## config.mk

```make
export PLATFORM = asap7
export DESIGN_NAME = domain_exec_flat
export DESIGN_NICKNAME = d
export VERILOG_FILES = /design/src/rtl/domain_exec_if.sv /design/src/rtl/domain_exec.sv /design/src/flat_wrapper.sv
export SDC_FILE = /design/constraint.sdc
export NUM_CORES = 1
export LEC_CHECK = 0
export ABC_CLOCK_PERIOD_IN_PS = 11410
export BUFFER_PORTS_ARGS = -buffer_cell BUFx4_ASAP7_75t_R
export CAP_MARGIN = 20
export CORE_MARGIN = 2
export CORE_UTILIZATION = 50
export CORNER = WC
export CTS_CLUSTER_DIAMETER = 15
export DETAILED_ROUTE_END_ITERATION = 10
export GPL_TIMING_DRIVEN = 0
export PLACE_DENSITY = 0.69
export SETUP_SLACK_MARGIN = 2.0
export SLEW_MARGIN = 10
export SYNTH_ARGS = -nofsm -noshare
export SYNTH_HDL_FRONTEND = slang
export SYNTH_SLANG_ARGS = --single-unit
```

## constraint.sdc

```tcl
# times in ps, capacitances in fF
create_clock -name clk -period 11410 [get_ports clk]
set_input_delay 2282 -clock clk [delete_from_list [all_inputs] [get_ports clk]]
set_output_delay 2282 -clock clk [all_outputs]
set_load 1 [all_outputs]
```

## src/rtl/domain_exec_if.sv

```systemverilog
// Instruction channel for domain_exec: valid/ready handshake plus opcode and operand fields.
interface domain_exec_if #(
  parameter int WIDTH = 8,
  parameter int NREGS = 64
);
  localparam int REGSEL_W = $clog2(NREGS);

  logic                in_valid;
  logic                in_ready;
  logic [3:0]          in_opcode;
  logic [REGSEL_W-1:0] in_rd;
  logic [REGSEL_W-1:0] in_rs0;
  logic [REGSEL_W-1:0] in_rs1;
  logic [WIDTH-1:0]    in_imm;

  modport master (output in_valid, in_opcode, in_rd, in_rs0, in_rs1, in_imm, input in_ready);
  modport slave  (input in_valid, in_opcode, in_rd, in_rs0, in_rs1, in_imm, output in_ready);
endinterface

```

## src/rtl/domain_exec.sv

```systemverilog
// Single-issue execution domain: register bank, ALU and a five-state sequencer
// (IDLE -> RD0 -> RD1 -> EXEC -> WB) running one reg-to-reg instruction at a time.
module domain_exec #(
  parameter int WIDTH = 8,
  parameter int NREGS = 64,
  localparam int REGSEL_W = $clog2(NREGS)
) (
  input  logic                clk,
  input  logic                reset,
  domain_exec_if.slave        req,
  output logic                done,
  output logic [WIDTH-1:0]    result,
  output logic                flag_z,
  output logic                flag_c,
  output logic                err,
  input  logic [REGSEL_W-1:0] dbg_sel,
  output logic [WIDTH-1:0]    dbg_val
);

  typedef enum logic [2:0] {IDLE, RD0, RD1, EXEC, WB} state_t;

  typedef struct packed {
    logic [3:0]          opcode;
    logic [REGSEL_W-1:0] rd;
    logic [REGSEL_W-1:0] rs0;
    logic [REGSEL_W-1:0] rs1;
    logic [WIDTH-1:0]    imm;
  } instr_t;

  state_t           state;
  instr_t           ins;
  logic [WIDTH-1:0] regs [NREGS];
  logic [WIDTH-1:0] op0, op1, alu_q;
  logic [WIDTH:0]   alu;
  logic             bad;

  assign dbg_val = regs[dbg_sel];

  // Bit WIDTH carries the carry/borrow/shift-out bit.
  always_comb begin
    alu = '0;
    bad = 1'b0;
    case (ins.opcode)
      4'd0:    alu = {1'b0, op0} + {1'b0, op1};
      4'd1:    alu = {1'b0, op0} - {1'b0, op1};
      4'd2:    alu = {1'b0, op0 & op1};
      4'd3:    alu = {1'b0, op0 | op1};
      4'd4:    alu = {1'b0, op0 ^ op1};
      4'd5:    alu = {op0, 1'b0};
      4'd6:    alu = {op0[0], 1'b0, op0[WIDTH-1:1]};
      4'd7:    alu = {1'b0, op0};
      4'd8:    alu = {1'b0, ins.imm};
      default: bad = 1'b1;
    endcase
  end

  always_ff @(posedge clk or posedge reset) begin
    if (reset) begin
      state        <= IDLE;
      ins          <= '0;
      op0          <= '0;
      op1          <= '0;
      alu_q        <= '0;
      req.in_ready <= 1'b1;
      done         <= 1'b0;
      err          <= 1'b0;
      result       <= '0;
      flag_z       <= 1'b0;
      flag_c       <= 1'b0;
      for (int i = 0; i < NREGS; i++) regs[i] <= '0;
    end else begin
      done <= 1'b0;
      err  <= 1'b0;
      case (state)
        IDLE: if (req.in_valid) begin
          ins          <= '{req.in_opcode, req.in_rd, req.in_rs0, req.in_rs1, req.in_imm};
          req.in_ready <= 1'b0;
          state        <= RD0;
        end
        RD0: begin
          op0   <= regs[ins.rs0];
          state <= RD1;
        end
        RD1: begin
          op1   <= regs[ins.rs1];
          state <= EXEC;
        end
        // Result and flags are published on entry to WB so they are valid alongside done.
        EXEC: begin
          alu_q <= alu[WIDTH-1:0];
          done  <= 1'b1;
          err   <= bad;
          if (!bad) begin
            result <= alu[WIDTH-1:0];
            flag_z <= (alu[WIDTH-1:0] == '0);
            flag_c <= alu[WIDTH];
          end
          state <= WB;
        end
        WB: begin
          // regs[0] is never written, so it reads as zero forever.
          if (!err && ins.rd != '0) regs[ins.rd] <= alu_q;
          req.in_ready <= 1'b1;
          state        <= IDLE;
        end
        default: state <= IDLE;
      endcase
    end
  end

endmodule

```

## src/flat_wrapper.sv

```systemverilog
// flat-port wrapper written by rule: the top's interface ports become plain ports
module domain_exec_flat 
#(
  parameter int WIDTH = 8,
  parameter int NREGS = 64,
  localparam int REGSEL_W = $clog2(NREGS)
)
  (clk, reset, done, result, flag_z, flag_c, err, dbg_sel, dbg_val, req_in_valid, req_in_opcode, req_in_rd, req_in_rs0, req_in_rs1, req_in_imm, req_in_ready);
  domain_exec_if #(.WIDTH(WIDTH), .NREGS(NREGS)) req_i ();
  input  logic clk;
  input  logic reset;
  output logic done;
  output logic [WIDTH-1:0] result;
  output logic flag_z;
  output logic flag_c;
  output logic err;
  input  logic [REGSEL_W-1:0] dbg_sel;
  output logic [WIDTH-1:0] dbg_val;
  input wire logic [$bits(req_i.in_valid)-1:0] req_in_valid;
  input wire logic [$bits(req_i.in_opcode)-1:0] req_in_opcode;
  input wire logic [$bits(req_i.in_rd)-1:0] req_in_rd;
  input wire logic [$bits(req_i.in_rs0)-1:0] req_in_rs0;
  input wire logic [$bits(req_i.in_rs1)-1:0] req_in_rs1;
  input wire logic [$bits(req_i.in_imm)-1:0] req_in_imm;
  output wire logic [$bits(req_i.in_ready)-1:0] req_in_ready;
  assign req_i.in_valid = req_in_valid;
  assign req_i.in_opcode = req_in_opcode;
  assign req_i.in_rd = req_in_rd;
  assign req_i.in_rs0 = req_in_rs0;
  assign req_i.in_rs1 = req_in_rs1;
  assign req_i.in_imm = req_in_imm;
  assign req_in_ready = req_i.in_ready;
  domain_exec #(.WIDTH(WIDTH), .NREGS(NREGS)) u_core (.clk(clk), .reset(reset), .req(req_i), .done(done), .result(result), .flag_z(flag_z), .flag_c(flag_c), .err(err), .dbg_sel(dbg_sel), .dbg_val(dbg_val));
endmodule
```

# [Word level (Yosys, flattened, before mapping)]
# Cells that the tools add are included.
[op_classes] magnitude_cmp=5 div_mod_pow=0 reduce_logical=13 bitwise_logic=7 muxes=20 shifts=0 n_eq_ne=13 mul=0 addsub=2
[ops] op="512-bit bitwise mux" count=1
[ops] op="8-bit binary-select mux with 6-bit select" count=3
[ops] op="9-bit case mux with 9 select lines" count=1
[ops] op="8-bit two-way mux" count=7
[ops] op="8-bit demux with 6-bit select" count=1
[ops] op="7-bit greater-or-equal comparator (second input constant)" count=4
[ops] op="6-bit NOT with 7-bit output" count=4
[ops] op="4-bit by 3-bit equality test with 1-bit output (second input constant)" count=4
[ops] op="3-bit case mux with 4 select lines" count=1
[ops] op="8-bit by 8-bit adder with 9-bit output" count=1
[ops] op="9-bit OR reduction" count=1
[ops] op="8-bit by 8-bit subtractor with 9-bit output" count=1
[ops] op="8-bit bitwise AND" count=1
[ops] op="4-bit by 2-bit equality test with 1-bit output (second input constant)" count=2
[ops] op="8-bit zero test" count=1
[ops] op="8-bit bitwise OR" count=1
[ops] op="2-bit AND reduction" count=4
[ops] op="8-bit bitwise XOR" count=1
[ops] op="7-bit by 1-bit < comparator with 1-bit output (second input constant)" count=1
[ops] op="3-bit by 2-bit equality test with 1-bit output (second input constant)" count=2
[ops] op="6-bit nonzero test" count=1
[ops] op="4-bit by 1-bit equality test with 1-bit output (second input constant)" count=1
[ops] op="4-bit equality test (second input constant)" count=1
[ops] op="4-bit zero test" count=1
[ops] op="other kinds (10)" count=14
[totals] latchBits=0 rom_bits=0 inputBits=39 ff_bits=582 wordCells=139 output_inout_bits=21 n_memories=0 mem_bits_rw=0

# [Longest topological paths before layout]
# Gate-level depths: netlist of run 1.
[logic_depth] word_depth=6 depth_mapped=15 mapped_depth_nobuf=14

# [Worst setup path before layout of run 1]
# No wires, ideal clock.
[synth_path] path_type="input -> output" from="input dbg_sel[1]" to="output dbg_val[0]" n_path_buf=3 path_slack_ps=6448.8 stages=10 arrival_time_ps=2679.2 required_ps=9128.0 cell_sequence="BUFx2 -> BUFx2 -> BUFx2 -> NAND2x1 -> OA211x2 -> AO21x1 -> AO21x1 -> AO21x1 -> OA211x2 -> AO21x1"
[synth_via] elab_chain_len=4
[synth_rtl] item="start, declared" line_no="flat_wrapper.sv:17" rtl="input logic [REGSEL_W-1:0] dbg_sel;"
[synth_rtl] item="6-bit NOT with 7-bit output (implied by the code)" line_no="domain_exec.sv:37" rtl="assign dbg_val = regs[dbg_sel];"
[synth_rtl] item="8-bit binary-select mux with 6-bit select" line_no="domain_exec.sv:37"
[synth_rtl] item="8-bit two-way mux (implied by the code) (2 in series)" line_no="domain_exec.sv:37"
[synth_rtl] item="end, declared" line_no="flat_wrapper.sv:18" rtl="output logic [WIDTH-1:0] dbg_val;"
# Every way passes these cells. The select of a mux whose other input is x is not followed.

# [Final worst setup path of run 1]
[layout_path] from="input dbg_sel[1]" to="output dbg_val[1]"
# Same word-level chain as after synthesis.

==> results of run 1 <==
-- power breakdown --
| group | internal (mW) | switching [mW] | total, mW |
|---|---|---|---|
| clock | 0.0193 | 0.0192 | 0.0388 |
| sequential | 0.0538 | 0.0168 | 0.0717 |
| combinational | 0.0847 | 0.110 | 0.201 |
-- synth_stat cells (7+ instances only) --
| cell type | number | area share, % |
|---|---|---|
| BUFx3 | 33 | 0.46 |
| AO21x1 | 598 | 8.3 |
| AOI21x1 | 350 | 6.5 |
| BUFx6f | 7 | 0.16 |
| OR2x2 | 54 | 0.75 |
| AND4x1 | 8 | 0.13 |
| OAI21x1 | 10 | 0.18 |
| DFFASRHQNx1 | 574 | 34 |
| OA211x2 | 664 | 12 |
| OR3x1 | 229 | 3.2 |
| BUFx2 | 459 | 5.3 |
| AND3x1 | 311 | 4.3 |
| AO221x1 | 9 | 0.21 |
| INVx1 | 328 | 2.3 |
| XNOR2x2 | 9 | 0.23 |
| NAND2x1 | 716 | 9.9 |
| OA21x2 | 288 | 4.7 |
| AND2x2 | 205 | 2.8 |
| NOR2x1 | 182 | 2.5 |
-- worst max-delay path, cell delays in order --
cell,delay (ps)
BUFx4,30
BUFx2,59
BUFx2,81
BUFx2,94
NAND2x1,23
OA211x2,57
OR3x1,62
AND3x1,33
OR3x1,58
OA21x2,35
AO21x1,48
BUFx4,52
-- final timing paths --
check / slack [ps] / endpoint / cells past startpoint / start
max: 6196 / dbg_val[1] / 12 / dbg_sel[1]
min: 83 / u_core.regs[316] / 1 / u_core.regs[316]
max reg2reg: 10541 / u_core.result[4] / 15 / u_core.ins[26]
min reg2reg: 83 / u_core.regs[316] / 1 / u_core.regs[316]
max in group asynchronous: 8892 / u_core.ins[25] / 8 / reset
min in group asynchronous: 2152 / u_core.regs[441] / 2 / reset
-- per-layer routing --
layer / vias up / GRT usage [%] / part of all wire (%) / routed length, um
M7: - / 0.293 / 0.22 / 56
M6: 17 / 0.730 / 0.74 / 191
M5: 122 / 7.74 / 6.8 / 1750
M4: 1054 / 10.9 / 20 / 5210
M3: 7217 / 34.7 / 44 / 11300
M2: 31400 / 39.4 / 28 / 7300
M1: 18500 / - / - / -
-- sequential cells by signal, summed over array words and instances (netlist names) --
register,flops
u_core.state,3
u_core.flag_z,1
u_core.req.in_ready,1
u_core.done,1
u_core.err,1
u_core.op0,8
u_core.alu_q,8
u_core.flag_c,1
u_core.op1,8
u_core.regs,504
u_core.ins,30
u_core.result,8
-- layout make-up --
class                   instances  area, um2  share of cell area [%]
inverters                     330       14.5                    2.09
well taps                     326       9.51                    1.37
multi-input cells            3687        361                    52.1
clock inverters                19       3.30                   0.475
flip-flops and latches        574        218                    31.4
tie cells                     574       25.1                    3.62
clock buffers                  47       12.6                    1.82
plain buffers                 503       37.8                    5.46
repair buffers                 78       12.0                    1.73
-- kinds of logic (layout without fill, tap and decap cells) --
group	Yosys count	count (layout)	share of synthesized area [%]
flops	574	574	34.5
buf+inv	833	977	8.29
compound gates	1949	1949	32.8
xor+xnor	16	16	0.411
simple gates	1717	1717	23.9
fa+ha+maj	5	5	0.127
other cells	1	574	0.00693
-- metrics by stage --
stage / util, % / hold slack [ps]
floorplan: - / 80.1
finish: 55.8 / 83.1
CTS: 55.8 / 83.8
global placement: 54.0 / 83.3
detailed placement: 54.5 / 84.1
global route: 55.8 / 85.0
==> impl_metrics.yaml, run 1 <==
clock_tree:
  cts.sinks: 574
  clk_path_buf_depth: 3
  cts_hold_buf: 0
  cts_tree: "built"
  cts_buffers: 38
  postCtsSetupRepairBufs: 0
  root_buffer: "BUFx8"
  clock_latency_ps: 155
  cts_resized: 0
  htreeDepth: 2
  clk_pin_slew_worst_paths_ps: 22
route:
  drt-vias-per-instance: 9.50
  drtAntennaViolNets: 0
  first_pass_iters: 4
  drt_first_iter_violations: 2037
  drc: 0
  wl_per_cell_um: 4.21
  drt-total-wl_um: 25800
  routed-via-count: 58300
die:
  die_h_um: 39.5
  initial_utilization_pct: 50.7
  rows: 130
  dieWidth_um: 39.5
  die_area_um2: 1560
  core_area_um2: 1240
  io_pins: 60
power_and_ir_drop:
  leakagePower_nw: 8000
  p_total_mw: 0.312
  power_density_nw_per_um2: 449
  vdd_ir_drop_max_v: 0.000216
grt:
  grt_pass1_vias: 46500
  grt_max_degree: 38
  grt_pass1_wl_um: 34200
  groute.usage.overall_pct: 18.8
  grt_overflow: 0
sta:
  setup_slack_ps: 6196
  final.min_clock_period_ps: 5214
  max_freq_mhz: 192
  finalSetupViolCount: 0
  final.setup.tns_ps: 0
  slew_viol_final: 0
  period_share_pct: 45.7
  slew_headroom_pct: 29.5
  fin_skew_ps: 18.3
  rsz0062_at_grt: "no"
  finalHoldViolations: 0
  tightestPinTransition_ps: 226
cells_and_area:
  syn_to_final_growth_pct: 9.91
  layout_common_cells: "716 x NAND2x1, 664 x OA211x2, 598 x AO21x1"
  final_common_cell: "NAND2x1"
  stdcell_area_um2: 694
  fin_nets: 5827
  instances_no_fill: 6138
  nFillCells: 7057
  drive_gt1_share_pct: 32.6
  diodes: 0
logic_synthesis:
  synth_warnings: 1
  synth.avg_cell_area_um2: 0.124
  synth-seq-area-share_pct: 34.5
  synth_seq_cells: 574
  synth_cells: 5095
  synth_ff_type: "DFFASRHQNx1"
  synth-async-reset-ratio_pct: 100
  ys_types: 45
  synth.cell_area_um2: 631
min_path:
  hp-class: "flop to flop"
setup_path:
  cp_max_fo: 10
  cp-start-kind: "primary input"
  critPathKind: "primary input to output pin"
  end_kind: "output pin"
  critPathArrivalTime_ps: 2932
  worst_ep_required_time_ps: 9128
placement:
  place_area_um2: 678
  dp_hpwl_um: 19900
  numPortBuffers: 59
  gp_congestion: 0.747
  pre_cts_slack_ps: 6225
  dp.cells: 6072
job:
  drv_cap: 0
outcome:
  status: "finished clean"
Power figures use the tool's default switching activity.
==> run 2: changes to the inputs <==
--- a/config.mk
+++ b/config.mk
@@ -5,7 +5,8 @@
 export SDC_FILE = /design/constraint.sdc
 export NUM_CORES = 1
 export LEC_CHECK = 0
-export ABC_CLOCK_PERIOD_IN_PS = 11410
+export ABC_AREA = 1
+export ABC_CLOCK_PERIOD_IN_PS = 4440
 export BUFFER_PORTS_ARGS = -buffer_cell BUFx4_ASAP7_75t_R
 export CAP_MARGIN = 20
 export CORE_MARGIN = 2
@@ -14,7 +15,7 @@
 export CTS_CLUSTER_DIAMETER = 15
 export DETAILED_ROUTE_END_ITERATION = 10
 export GPL_TIMING_DRIVEN = 0
-export PLACE_DENSITY = 0.69
+export PLACE_DENSITY = 0.71
 export SETUP_SLACK_MARGIN = 2.0
 export SLEW_MARGIN = 10
 export SYNTH_ARGS = -nofsm -noshare
==> constraint.sdc (replaced) <==
# times in ps, capacitances in fF
create_clock -name clk -period 4440 [get_ports clk]
set_input_delay 888 -clock clk [delete_from_list [all_inputs] [get_ports clk]]
set_output_delay 888 -clock clk [all_outputs]
set_load 1 [all_outputs]
==> run 2 against run 1 <==
  * Cell count shrank 5.0%
  * Power grew 98%
  * Synthesized area shrank 5.0%
  * Sequential power grew 58%
  * Clock-buffer cell count grew 1
  * Global-route usage grew 0.45 points
  * Clock skew shrank 0.63 ps
  * Register-to-register slack lost 6900 ps
  * First-iteration DRC count grew 2.5%
  * Sequential cell count is the same
  * Hold slack gained 13 ps
  * Largest cell class unchanged
  * Largest power group unchanged
==> impl_metrics.yaml, run 2 <==
power_and_ir_drop:
  p_int_mw: 0.296
  power_density_nw_per_um2: 932
  clkPwrFrac_pct: 15.4
  vdd_ir_drop_max_v: 0.000676
  leakagePower_nw: 7240
  switchingPower_mw: 0.312
  swShare_pct: 50.7
  p_seq_share_pct: 18.3
  p_comb_share_pct: 66.3
sta:
  finalSetupViolCount: 0
  period_share_pct: 54.0
  tightestPinTransition_ps: 231
  setup_slack_ps: 2041
  max_freq_mhz: 417
  holdWs_ps: 96.5
  finalHoldViolations: 0
  slew_headroom_pct: 27.8
  slew_viol_final: 0
  fin_skew_ps: 17.7
  rsz0062_at_grt: "no"
  final.min_clock_period_ps: 2399
placement:
  pre_cts_slack_ps: 2080
  dp_hpwl_um: 19000
  numPortBuffers: 58
  dp.cells: 5767
  place_area_um2: 646
  gp_congestion: 0.778
cells_and_area:
  instances_no_fill: 5829
  drive_gt1_share_pct: 18.9
  fin_util_pct: 55.8
  reg_top3: "u_core.regs (504), u_core.ins (30)"
  syn_to_final_growth_pct: 10.2
  largest_reg_flops: 504
  fin_nets: 5527
  diodes: 0
  layout_common_cells: "1,863 x AO21x1, 664 x NOR2x1, 574 x DFFASRHQNx1, 574 x TIEHIx1, 410 x BUFx2"
  regMostFlops: "u_core.regs"
  stdcell_area_um2: 661
  final_common_cell: "AO21x1"
setup_path:
  cp_max_fo: 10
  path_cells: "BUFx4 > INVx1 > BUFx2 > BUFx2 > NOR2x1 > AO32x1 > NAND2x1 > AO21x1 > AO21x1 > AO21x1 > NAND2x1 > BUFx4"
  end_kind: "output pin"
  critPathArrivalTime_ps: 1511
  path_common_cell: "AO21x1"
  cp-start-kind: "primary input"
  worst_ep_required_time_ps: 3552
  critPathKind: "primary input to output pin"
  cpMaxStageDelayCell: "BUFx2"
  crit_path_max_incr_delay_ps: 90
route:
  drt-m2-wl_um: 6720
  route.m4.wl_um: 5450
  first_pass_iters: 5
  routed-via-count: 56400
  drtAntennaViolNets: 0
  dr.max_layer_used: "M7"
  drt_first_iter_violations: 2087
  drt-vias-per-instance: 9.67
  wl_per_cell_um: 4.31
  drt-total-wl_um: 25100
  drc: 0
  wl_m3_um: 10300
die:
  die_h_um: 38.6
  core_area_um2: 1190
  rows: 127
  initial_utilization_pct: 50.6
  io_pins: 60
  dieWidth_um: 38.6
  die_area_um2: 1490
logic_synthesis:
  ys_types: 39
  synth.cell_area_um2: 599
  synth_warnings: 1
  synth-async-reset-ratio_pct: 100
  synth_cells: 4796
  synth_ff_type: "DFFASRHQNx1"
  synth.avg_cell_area_um2: 0.125
  yosys.area.top_type_share_pct: 36.3
  yosysTopAreaCell: "DFFASRHQNx1"
  synthMostInstantiatedCell: "AO21x1"
  synth_seq_cells: 574
  synth_area_leaders: "DFFASRHQNx1 36%, AO21x1 27%, NOR2x1 9.7%"
  synthTopCellsByCount: "1,863 x AO21x1, 664 x NOR2x1, 574 x DFFASRHQNx1, 406 x BUFx2, 270 x NAND2x1"
  synth-seq-area-share_pct: 36.3
clock_tree:
  clk_path_buf_depth: 3
  clk_pin_slew_worst_paths_ps: 22
  htreeDepth: 2
  clock_latency_ps: 147
  root_buffer: "BUFx8"
  cts_hold_buf: 0
  postCtsSetupRepairBufs: 0
  cts_resized: 0
  cts_tree: "built"
  cts_buffers: 35
  cts.sinks: 574
grt:
  grt_overflow: 0
  grt_pass1_vias: 45100
  grt_pass1_wl_um: 33200
  groute.usage.overall_pct: 19.3
  grt_max_degree: 38
min_path:
  hp-class: "flop to flop"
job:
  drv_cap: 0
outcome:
  status: "finished clean"
## run 2: cell types whose count changed after synthesis, moves of 200 or more
cell	before	now
AO21x1	598	1863
OA211x2	664	100
NOR2x1	182	664
NAND2x1	716	270
AND3x1	311	32
AOI21x1	350	77
OR3x1	229	29
## run 2: metal layers
metal  GRT usage (%)  vias up
M2              39.2    29200
M3              33.7     7529
M7              1.28        -
M1                 -    17500
M5              8.56      346
M4              12.9     1688
M6              1.81       82
## run 2: final cells by class
type / instances / area [um2]
buffer: 444 / 34.6
inverter: 176 / 8.05
clock buffer: 48 / 12.8
multi-input combinational: 3601 / 339
tap: 318 / 9.27
timing repair buffer: 80 / 12.2
sequential: 574 / 218
fill: 6440 / 524
tie: 574 / 25.1
clock inverter: 14 / 1.82
## run 2: path summary, 6_finish.rpt
kind | end | cells past startpoint | slack (ps) | startpoint
max | dbg_val[2] | 12 | 2041 | dbg_sel[0]
min | u_core.req.in_ready | 1 | 97 | u_core.req.in_ready
max reg2reg | u_core.flag_z | 17 | 3676 | u_core.ins[29]
min reg2reg | u_core.req.in_ready | 1 | 97 | u_core.req.in_ready
max in group asynchronous | u_core.result[2] | 8 | 3288 | reset
min in group asynchronous | u_core.regs[10] | 2 | 779 | reset
## run 2: per-stage QoR
step / total power, mW / setup TNS (ps)
after floorplan: 0.403 / 0
after global placement: 0.498 / -68041
after detailed placement: 0.502 / 0
after CTS: 0.595 / 0
after global routing: 0.617 / 0
final: 0.616 / 0
## run 2: worst max-delay path, delay by kind of cell
family | cells | cell delay [ps]
compound gates | 4 | 190
buf+inv | 5 | 291
simple gates | 3 | 126
## run 2: cell families (layout without fill, tap and decap cells)
kind of cell,Yosys count,after routing,share of synthesized area (%)
other,1,574,0.00730
AND/OR/NAND/NOR,1089,1089,16.6
buffers and inverters,620,762,7.09
XOR/XNOR,7,7,0.190
AO/OA/AOI/OAI,2503,2503,39.8
adder cells (fa/ha/maj),2,2,0.0681
flip-flops,574,574,36.3
## run 2: power groups by stage
stage,clock [mW],combinational (mW),sequential (mW)
6_report,0.0947,0.408,0.113
5_1_grt,0.0980,0.406,0.113
4_1_cts,0.0943,0.389,0.112
3_5_place_dp,0,0.388,0.114
3_3_place_gp,0,0.383,0.114
2_1_floorplan,0,0.294,0.109
==> run 3: changes to the inputs <==
--- a/config.mk
+++ b/config.mk
@@ -5,8 +5,8 @@
 export SDC_FILE = /design/constraint.sdc
 export NUM_CORES = 1
 export LEC_CHECK = 0
-export ABC_AREA = 1
-export ABC_CLOCK_PERIOD_IN_PS = 4440
+export ABC_AREA = 0
+export ABC_CLOCK_PERIOD_IN_PS = 1930
 export BUFFER_PORTS_ARGS = -buffer_cell BUFx4_ASAP7_75t_R
 export CAP_MARGIN = 20
 export CORE_MARGIN = 2
==> constraint.sdc (replaced) <==
# times in ps, capacitances in fF
create_clock -name clk -period 1930 [get_ports clk]
set_input_delay 386 -clock clk [delete_from_list [all_inputs] [get_ports clk]]
set_output_delay 386 -clock clk [all_outputs]
set_load 1 [all_outputs]
==> run 3 against run 2 <==
  * Combinational power grew to 2.8 times the previous value
  * Via count rose by 4.2%
  * Sequential cell count unchanged
  * Global-route usage decreased by 0.59 points
  * Cell count up 5.2%
  * Setup slack worse by 1500 ps
  * Cell area up 4.9%
==> impl_metrics.yaml, run 3 (synthesis results as in run 1) <==
outcome:
  status: "finished clean"
placement:
  pre_cts_slack_ps: 550
  gp_congestion: 0.723
  numPortBuffers: 59
  place_area_um2: 675
  dp_hpwl_um: 19700
  dp.cells: 6061
grt:
  grt_pass1_wl_um: 34000
  grt_use_m4_pct: 10.9
  use_m3_pct: 34.1
  grt_busiest_layer: "M2"
  grt_pass1_vias: 46900
  groute.usage.overall_pct: 18.7
  grt_overflow: 0
  grt_max_degree: 82
  grtUsagem2_pct: 39.0
job:
  drv_cap: 0
clock_tree:
  root_buffer: "BUFx8"
  cts_tree: "built"
  clk_pin_slew_worst_paths_ps: 23
  clock_latency_ps: 154
  cts.sinks: 574
  clk_path_buf_depth: 3
  cts_buffers: 39
  postCtsSetupRepairBufs: 0
  cts_hold_buf: 0
  htreeDepth: 2
  cts_resized: 0
route:
  wl_per_cell_um: 4.18
  drc: 0
  first_pass_iters: 6
  drt-vias-per-instance: 9.58
  drtAntennaViolNets: 0
  drt_first_iter_violations: 2173
  routed-via-count: 58700
  drt-total-wl_um: 25600
cells_and_area:
  reg_top3: "u_core.regs (504), u_core.ins (30)"
  layout.area.seq_um2: 218
  nFillCells: 7028
  fin_nets: 5817
  regMostFlops: "u_core.regs"
  fin_util_pct: 55.8
  final_common_cell: "NAND2x1"
  drive_gt1_share_pct: 32.6
  multi_input_area_um2: 361
  stdcell_area_um2: 693
  instances_no_fill: 6132
  layout_common_cells: "716 x NAND2x1, 664 x OA211x2, 598 x AO21x1"
  syn_to_final_growth_pct: 9.88
  diodes: 0
  largest_reg_flops: 504
min_path:
  hp-start: "u_core.regs[313]"
  hp-class: "flop to flop"
die:
  io_pins: 60
  initial_utilization_pct: 50.7
  rows: 130
  die_area_um2: 1560
  core_area_um2: 1240
  die_h_um: 39.5
  dieWidth_um: 39.5
setup_path:
  cp_max_fo: 10
  cp-start-kind: "primary input"
  end_kind: "output pin"
  path_cells: "BUFx4 > BUFx2 > BUFx2 > BUFx2 > BUFx2 > AO21x1 > OA211x2 > AO21x1 > OA211x2 > AO21x1 > BUFx4"
  critPathArrivalTime_ps: 1027
  crit_path_start: "dbg_sel[0]"
  worstReg2RegStart: "u_core.ins[26]"
  critPathKind: "primary input to output pin"
  critPathTopFamily: "buffers and inverters"
  path_common_cell: "BUFx2"
  path_buf_inv: 6
  worst_ep_required_time_ps: 1544
  cpMaxStageDelayCell: "BUFx2"
  crit_path_max_incr_delay_ps: 76
power_and_ir_drop:
  power_density_nw_per_um2: 2620
  vdd_ir_drop_max_v: 0.00108
  leakagePower_nw: 7990
  p_total_mw: 1.82
sta:
  tightestPinTransition_ps: 247
  max_freq_mhz: 708
  slew_headroom_pct: 22.7
  slew_viol_final: 0
  setup_slack_ps: 517
  finalSetupViolCount: 0
  fin_skew_ps: 20.3
  finalHoldViolations: 0
  final.setup.tns_ps: 0
  final.min_clock_period_ps: 1413
  period_share_pct: 73.2
  holdWs_ps: 83.5
  rsz0062_at_grt: "no"
==> run 3: cell types whose count changed in the layout (fill, tap and decap cells not counted), sizes merged, moves of 183 or more <==
cell / delta
AO21: -1327
NAND2: +433
OA211: +564
OR3: +200
NOR2: -518
AND3: +281
AND2: +183
AOI21: +273
==> run 3: layer usage <==
layer	vias to the layer above	routed length, um
M3	7407	11100
M2	31400	7150
M6	25	175
M5	133	1870
M1	18500	-
M4	1260	5290
M7	-	75
==> run 3: path summary, 6_finish.rpt <==
kind	cells past startpoint	slack, ps	endpoint
worst max register to register	15	1041	u_core.flag_z
worst min-delay path	1	83	u_core.regs[313]
worst min register to register	1	83	u_core.regs[313]
min in group asynchronous	2	264	u_core.regs[477]
max in group asynchronous	5	1310	u_core.regs[186]
worst max-delay path	11	517	dbg_val[4]
==> run 3: cell type report <==
class / instances / share of cell area [%]
tie cells: 574 / 3.62
inverters: 330 / 2.11
flip-flops and latches: 574 / 31.4
plain buffers: 503 / 5.46
repair buffers: 67 / 1.37
clock inverters: 22 / 0.646
well taps: 326 / 1.37
multi-input cells: 3687 / 52.1
clock buffers: 49 / 1.97
==> run 3: report_power, final <==
group	total [mW]	leakage, nW	switching (mW)	internal [mW]
combinational	1.15	6540	0.646	0.500
sequential	0.419	1100	0.0997	0.318
clock	0.244	351	0.118	0.125
